<file path="src/rtl/array_alloc_pkg.sv">
// rtl/array_alloc_pkg.sv - shared types and defaults for the array-handle allocator
package array_alloc_pkg;

    localparam int MEW_DEFAULT = 12;

    typedef enum logic {
        OP_ALLOC = 1'b0,
        OP_FREE  = 1'b1
    } op_e;

    typedef enum logic [0:0] {
        IDLE  = 1'b0,
        SERVE = 1'b1
    } state_e;

endpackage

</file>
<file path="src/rtl/array_allocator_rr_arbiter.sv">
// rtl/array_allocator_rr_arbiter.sv - combinational round-robin arbiter, first request at or after ptr_i wins
module rr_arbiter #(
    parameter int N  = 2,
    parameter int PW = (N > 1) ? $clog2(N) : 1
) (
    input  logic [N-1:0]  req_i,
    input  logic [PW-1:0] ptr_i,
    output logic [N-1:0]  grant_o,
    output logic [PW-1:0] grant_idx_o,
    output logic          any_o
);

    always_comb begin
        grant_o     = '0;
        grant_idx_o = '0;
        any_o       = 1'b0;
        // Outer loop is the circular distance from the pointer, so the first hit is the winner.
        for (int off = 0; off < N; off++) begin
            for (int i = 0; i < N; i++) begin
                if (!any_o && req_i[i] && (i == ((int'(ptr_i) + off) % N))) begin
                    any_o       = 1'b1;
                    grant_o[i]  = 1'b1;
                    grant_idx_o = PW'(i);
                end
            end
        end
    end

endmodule

</file>
<file path="src/rtl/array_allocator.sv">
// rtl/array_allocator.sv - arbitrated array-handle allocator with size table, free stack and query port
module array_allocator
    import array_alloc_pkg::*;
#(
    parameter int MemoryElementWidth = MEW_DEFAULT,
    parameter int NArrays            = 4,
    parameter int NRequesters        = 2
) (
    input  logic                                   clock,
    input  logic                                   reset,
    input  logic [NRequesters-1:0]                 reqValid,
    input  logic [NRequesters-1:0]                 reqOp,
    input  logic [NRequesters*MemoryElementWidth-1:0] reqArray,
    output logic [NRequesters-1:0]                 ack,
    output logic [MemoryElementWidth-1:0]          ackArray,
    output logic                                   ackError,
    input  logic                                   lenValid,
    input  logic [MemoryElementWidth-1:0]          lenArray,
    input  logic [MemoryElementWidth-1:0]          lenIndex,
    input  logic [MemoryElementWidth-1:0]          qArray,
    output logic [MemoryElementWidth-1:0]          qSize,
    output logic [MemoryElementWidth-1:0]          allocs,
    output logic [MemoryElementWidth-1:0]          freeTop
);

    localparam int W  = MemoryElementWidth;
    localparam int PW = (NRequesters > 1) ? $clog2(NRequesters) : 1;

    state_e                 state_q, state_d;
    logic [PW-1:0]          rr_ptr_q, rr_ptr_d;
    logic [NRequesters-1:0] ack_q, ack_d;
    logic [W-1:0]           ack_array_q, ack_array_d;
    logic                   ack_error_q, ack_error_d;
    logic [W-1:0]           q_size_q, q_size_d;
    logic [W-1:0]           allocs_q, allocs_d;
    logic [W-1:0]           free_top_q, free_top_d;
    logic [NArrays-1:0]     in_use_q, in_use_d;
    logic [W-1:0]           size_q [NArrays];
    logic [W-1:0]           size_d [NArrays];
    logic [W-1:0]           stack_q [NArrays];
    logic [W-1:0]           stack_d [NArrays];

    logic [NRequesters-1:0] grant;
    logic [PW-1:0]          grant_idx;
    logic                   grant_any;

    op_e                    sel_op;
    logic [W-1:0]           sel_array;
    logic                   sel_in_use;
    logic [W-1:0]           stack_top;
    logic [W-1:0]           handle;
    logic                   do_alloc;
    logic [W:0]             len_next;

    rr_arbiter #(
        .N  (NRequesters),
        .PW (PW)
    ) u_arb (
        .req_i       (reqValid),
        .ptr_i       (rr_ptr_q),
        .grant_o     (grant),
        .grant_idx_o (grant_idx),
        .any_o       (grant_any)
    );

    always_comb begin
        state_d     = state_q;
        rr_ptr_d    = rr_ptr_q;
        ack_d       = '0;
        ack_array_d = ack_array_q;
        ack_error_d = ack_error_q;
        allocs_d    = allocs_q;
        free_top_d  = free_top_q;
        in_use_d    = in_use_q;
        size_d      = size_q;
        stack_d     = stack_q;
        sel_op      = OP_ALLOC;
        sel_array   = '0;
        sel_in_use  = 1'b0;
        stack_top   = '0;
        handle      = '0;
        do_alloc    = 1'b0;
        len_next    = '0;
        q_size_d    = '0;

        for (int i = 0; i < NRequesters; i++) begin
            if (grant_idx == PW'(i)) begin
                sel_op    = op_e'(reqOp[i]);
                sel_array = reqArray[i*W +: W];
            end
        end
        for (int i = 0; i < NArrays; i++) begin
            if (free_top_q == W'(i + 1)) stack_top = stack_q[i];
            if (sel_array == W'(i))      sel_in_use = in_use_q[i];
            if (qArray == W'(i))         q_size_d = size_q[i];
        end

        // Length growth runs before the op so a same-cycle allocate clear overrides it.
        if (lenValid) begin
            len_next = {1'b0, lenIndex} + 1'b1;
            for (int i = 0; i < NArrays; i++) begin
                if (lenArray == W'(i) && in_use_q[i] && ({1'b0, size_q[i]} < len_next)) begin
                    size_d[i] = len_next[W] ? {W{1'b1}} : len_next[W-1:0];
                end
            end
        end

        case (state_q)
            IDLE: begin
                if (grant_any) begin
                    ack_d       = grant;
                    state_d     = SERVE;
                    rr_ptr_d    = (grant_idx == PW'(NRequesters - 1)) ? '0 : grant_idx + 1'b1;
                    ack_error_d = 1'b0;
                    if (sel_op == OP_ALLOC) begin
                        if (free_top_q != '0) begin
                            handle     = stack_top;
                            free_top_d = free_top_q - 1'b1;
                            do_alloc   = 1'b1;
                        end else if (allocs_q < W'(NArrays)) begin
                            handle   = allocs_q;
                            allocs_d = allocs_q + 1'b1;
                            do_alloc = 1'b1;
                        end else begin
                            ack_error_d = 1'b1;
                            ack_array_d = '0;
                        end
                        if (do_alloc) begin
                            ack_array_d = handle;
                            for (int i = 0; i < NArrays; i++) begin
                                if (handle == W'(i)) begin
                                    in_use_d[i] = 1'b1;
                                    size_d[i]   = '0;
                                end
                            end
                        end
                    end else begin
                        if (sel_array >= allocs_q || !sel_in_use) begin
                            ack_error_d = 1'b1;
                            ack_array_d = '0;
                        end else begin
                            ack_array_d = sel_array;
                            free_top_d  = free_top_q + 1'b1;
                            for (int i = 0; i < NArrays; i++) begin
                                if (free_top_q == W'(i)) stack_d[i] = sel_array;
                                if (sel_array == W'(i))  in_use_d[i] = 1'b0;
                            end
                        end
                    end
                end
            end
            SERVE:   state_d = IDLE;
            default: state_d = IDLE;
        endcase
    end

    always_ff @(posedge clock or posedge reset) begin
        if (reset) begin
            state_q     <= IDLE;
            rr_ptr_q    <= '0;
            ack_q       <= '0;
            ack_array_q <= '0;
            ack_error_q <= 1'b0;
            q_size_q    <= '0;
            allocs_q    <= '0;
            free_top_q  <= '0;
            in_use_q    <= '0;
            for (int i = 0; i < NArrays; i++) begin
                size_q[i]  <= '0;
                stack_q[i] <= '0;
            end
        end else begin
            state_q     <= state_d;
            rr_ptr_q    <= rr_ptr_d;
            ack_q       <= ack_d;
            ack_array_q <= ack_array_d;
            ack_error_q <= ack_error_d;
            q_size_q    <= q_size_d;
            allocs_q    <= allocs_d;
            free_top_q  <= free_top_d;
            in_use_q    <= in_use_d;
            size_q      <= size_d;
            stack_q     <= stack_d;
        end
    end

    assign ack      = ack_q;
    assign ackArray = ack_array_q;
    assign ackError = ack_error_q;
    assign qSize    = q_size_q;
    assign allocs   = allocs_q;
    assign freeTop  = free_top_q;

endmodule
</file>
<file path="config.mk">
export PLATFORM = asap7
export DESIGN_NAME = array_allocator
export DESIGN_NICKNAME = d
export VERILOG_FILES = /design/src/rtl/array_alloc_pkg.sv /design/src/rtl/array_allocator_rr_arbiter.sv /design/src/rtl/array_allocator.sv
export SDC_FILE = /design/constraint.sdc
export NUM_CORES = 1
export LEC_CHECK = 0
export ABC_AREA = 1
export ABC_CLOCK_PERIOD_IN_PS = 447
export BUFFER_PORTS_ARGS = -buffer_cell BUFx3_ASAP7_75t_R
export CAP_MARGIN = 15
export CORE_AREA = 1.5 1.5 20.5 20.7
export CORNER = TC
export DETAILED_ROUTE_END_ITERATION = 12
export DIE_AREA = 0 0 22 22.2
export PLACE_DENSITY = 0.7
export SYNTH_ARGS = -nofsm -noshare
export SYNTH_HDL_FRONTEND = slang
export SYNTH_SLANG_ARGS = --single-unit
</file>
<file path="constraint.sdc">
# times in ps, capacitances in fF
create_clock -name clock -period 447 [get_ports clock]
set_input_delay 44.7 -clock clock [delete_from_list [all_inputs] [get_ports clock]]
set_output_delay 44.7 -clock clock [all_outputs]
set_load 1 [all_outputs]
</file>
==> run metrics <==
final setup fails 0; row cnt 70; # Max-Cap Violations 0; Antenna Cells 0; Cells after Synth 1265; worst r2r dst freeTop[0]$_DFFE_PP0P_; post-synthesis simple-gate area fraction 0.3290; Max Freq 2277 MHz; Critical Path Sink freeTop[0]$_DFFE_PP0P_; total grt overflow 0; top post-synthesis cells by count 197 x INVx1, 153 x DFFASRHQNx1, 130 x NAND2x1; CP max stage cell DFFASRHQNx1; Post-Route WL 3513 um; H-tree depth 4; HP Class in -> reg; CTS clk-pin slew, worst paths 17 ps; ys flop type DFFASRHQNx1; CP most frequent cell NAND2x2; slowest stage delay, CP 70 ps; Die X 22 um; Layout Nets 1655; Post-Place Worst Slack -2.458 ps; GRT Total Usage 0.08737; CP Launch Point rr_ptr_q$_DFFE_PP0P_; DRT M2 WL 1314 um; Reg2Reg Setup Slack 8 ps; XOR/XNOR share of the synthesized area 0.02643; top-area cell type share of the netlist area 0.3413; CTS max path bufs 2; Max VDD drop 0.003816 V; Die Ht 22.20 um; crit path max fanout 17; routability cong. 0.5756; clock root buffer master BUFx4; fraction of the yosys area taken by sequential cells 0.3413; Starting Density 0.4744; share of layout cells above drive strength 1 0.2956; Max-slew headroom 0.3635; drt drc 0; first-pass GRT wire length 5505 um; WS Path Type reg -> reg; launch point of the worst reg-to-reg path rr_ptr_q$_DFFE_PP0P_; grt M4 use 0.01987; Power per Cell Area 7306 nW/um^2; M4 Wirelength 243 um; crit path buf inv count 2; Area contributors post-synth DFFASRHQNx1 34%, OAI21x1 6.9%, AOI21x1 6.7%; fraction of registers with async set/reset 1.000; Compound-Gate Fraction of Synth Area 0.2106; status finished, final reports clean; Synth warnings 1; PnR worst setup slack 7.787 ps; WHS 8.277 ps; GR M2 Demand/Resource 0.1945; routed vias 11850; CTS Buf Count 17; Vias/cell 6.810; Yosys reg bits 153; DR WL/cell 2.019 um; P_leak 171.2 nW; Routed M3 length 1843 um; largest net degree at the start of global routing 67; Initial DRT Pass Iterations 4; remaining antenna violation count 0; CTS tree done; Most Crowded Layer GR M2; Data arrival, critical path 506 ps; post-route minimum period 439.2 ps; number of port buffers 117; Synth cell types 43; Slew @ Worst Pin 203.7 ps; # IOs 118; Mapped Avg Cell Area 0.1343 sq um; M3 Use GR 0.1860; r2r worst-path depth 14; worst path cell trace AO21x1 > BUFx10 > NAND2x2 > NAND2x2 > NAND2x2 > NOR2x2 > NAND2x2 > NOR2x2 > NAND2x1 > NAND2x1 > OAI21x1 > OAI22x1 > BUFx10 > XOR2x2; initial DRC count 209; core area 358.2 sq um; required time worst endpoint 514 ps; hpwl dp 2732 um; Setup Skew 6.513 ps; die area 488.4 sq um; most frequent cell after synthesis INVx1; area leader, netlist DFFASRHQNx1; combinational family with the most area after synthesis simple AND/OR/NAND/NOR gates; Netlist Area Pre-Place 169.9 sq um; Final Hold Viols 0; CP Launch Type register; Pins Over Slew Limit 0; CTS sink count 153; CP Depth 14; Final Cycle Share 0.9826; Synth-to-Final Area Change 18.40%; delay-heaviest family, CP simple AND/OR/NAND/NOR gates; crit path capture type register; vias in the first global route 10711; Adder-Cell Fraction of Synth Area 0.006950; insertion delay to the later sink of the worst-skew pair 88 ps
registers in the layout, indices dropped and copies added, names as in the netlist:
signal,cells
freeTop,12
state_q,1
ack,2
in_use_q,4
qSize,12
ackError,1
stack_q,48
ackArray,12
allocs,12
size_q,48
rr_ptr_q,1
report_power, final:
group / leakage [nW] / total (mW) / switching [mW] / internal, mW
Clock: 7.40 / 0.378 / 0.173 / 0.205
Combinational: 137 / 0.700 / 0.422 / 0.277
Sequential: 26.6 / 0.393 / 0.0346 / 0.358
Total: 171 / 1.47 / 0.630 / 0.840
final cells by class:
type,instances,area [sq um]
Clock buffer,21,4.155
Clock inverter,10,1.400
Fill cell,1909,157.0
Inverter,209,9.390
Multi-Input combinational cell,851,98.31
Sequential cell,153,58.00
Tap cell,140,4.082
Tie cell,153,6.692
Timing Repair Buffer,203,19.17
cell families after synthesis:
group,count (synthesis)
other,1
AOI/OAI and AO/OA,313
and+or+nand+nor,501
adders and majority gates,9
DFF,153
xor gates and xnor gates,28
buffers and inverters,260
timing repair:
| item | 4_1_cts | 5_1_grt |
|---|---|---|
| endpoints found under the hold margin | 65 | 10 |
| cloned | 0 | 3 |
| setup buffers | 0 | 19 |
| endpoints found under the setup margin | 4 | 73 |
| resized for setup | 1 | 28 |
| hold buffers | 3 | 2 |
| pin swaps | 0 | 9 |
per-stage QoR:
step	area (sq um)	total power [mW]	utilization	std cells	TNS, ps
final	201.2	1.470	0.5617	1740	0
after global routing	201.2	1.524	0.5617	1740	-8.592
after CTS	197.7	1.440	0.5520	1716	0
after detailed placement	191.9	1.063	0.5357	1682	-24.80
after global placement	191.9	1.057	0.5357	1682	0
after floorplan	176.6	0.9391	-	1417	0
layer usage:
layer	part of all wire	vias up
M7	0	-
M6	0	0
M5	0.032	0
M4	0.069	104
M3	0.52	528
M2	0.37	6671
M1	-	4547
tightest hold or removal path: stages:
cell and delay [ps]:
BUFx3 16, OA21x2 29, BUFx2 20
layout by cell type, fill, tap and decap left out, drive strengths merged, types with 3 or more instances in the layout:
master,n
NAND3,47
AOI22,10
NAND2,157
AO21,58
OAI21,101
NOR2,142
AND3,15
AO22,14
AND2,77
OAI22,14
OR5,4
OR3,7
AND4,10
OR2,3
AOI211,3
DFFASRHQN,153
OA21,10
BUF,224
OR4,5
MAJ,9
AOI21,98
XOR2,27
INV,217
TIEHI,153
NOR3,32
how the worst min path moves through the flow:
stage / start / endpoint / slack (ps) / cells after the start
finish: reqValid[1] / state_q$_DFF_PP0_ / 8 / 3
detailed placement: stack_q[8]$_DFFE_PP0P_ / stack_q[8]$_DFFE_PP0P_ / 54 / 1
floorplan: stack_q[10]$_DFFE_PP0P_ / stack_q[10]$_DFFE_PP0P_ / 53 / 1
global route: reqValid[1] / state_q$_DFF_PP0_ / 3 / 3
CTS: lenArray[1] / size_q[47]$_DFF_PP0_ / 0.3 / 5
global placement: stack_q[4]$_DFFE_PP0P_ / stack_q[4]$_DFFE_PP0P_ / 55 / 1
Note: power is estimated with default switching activity, not from simulation.
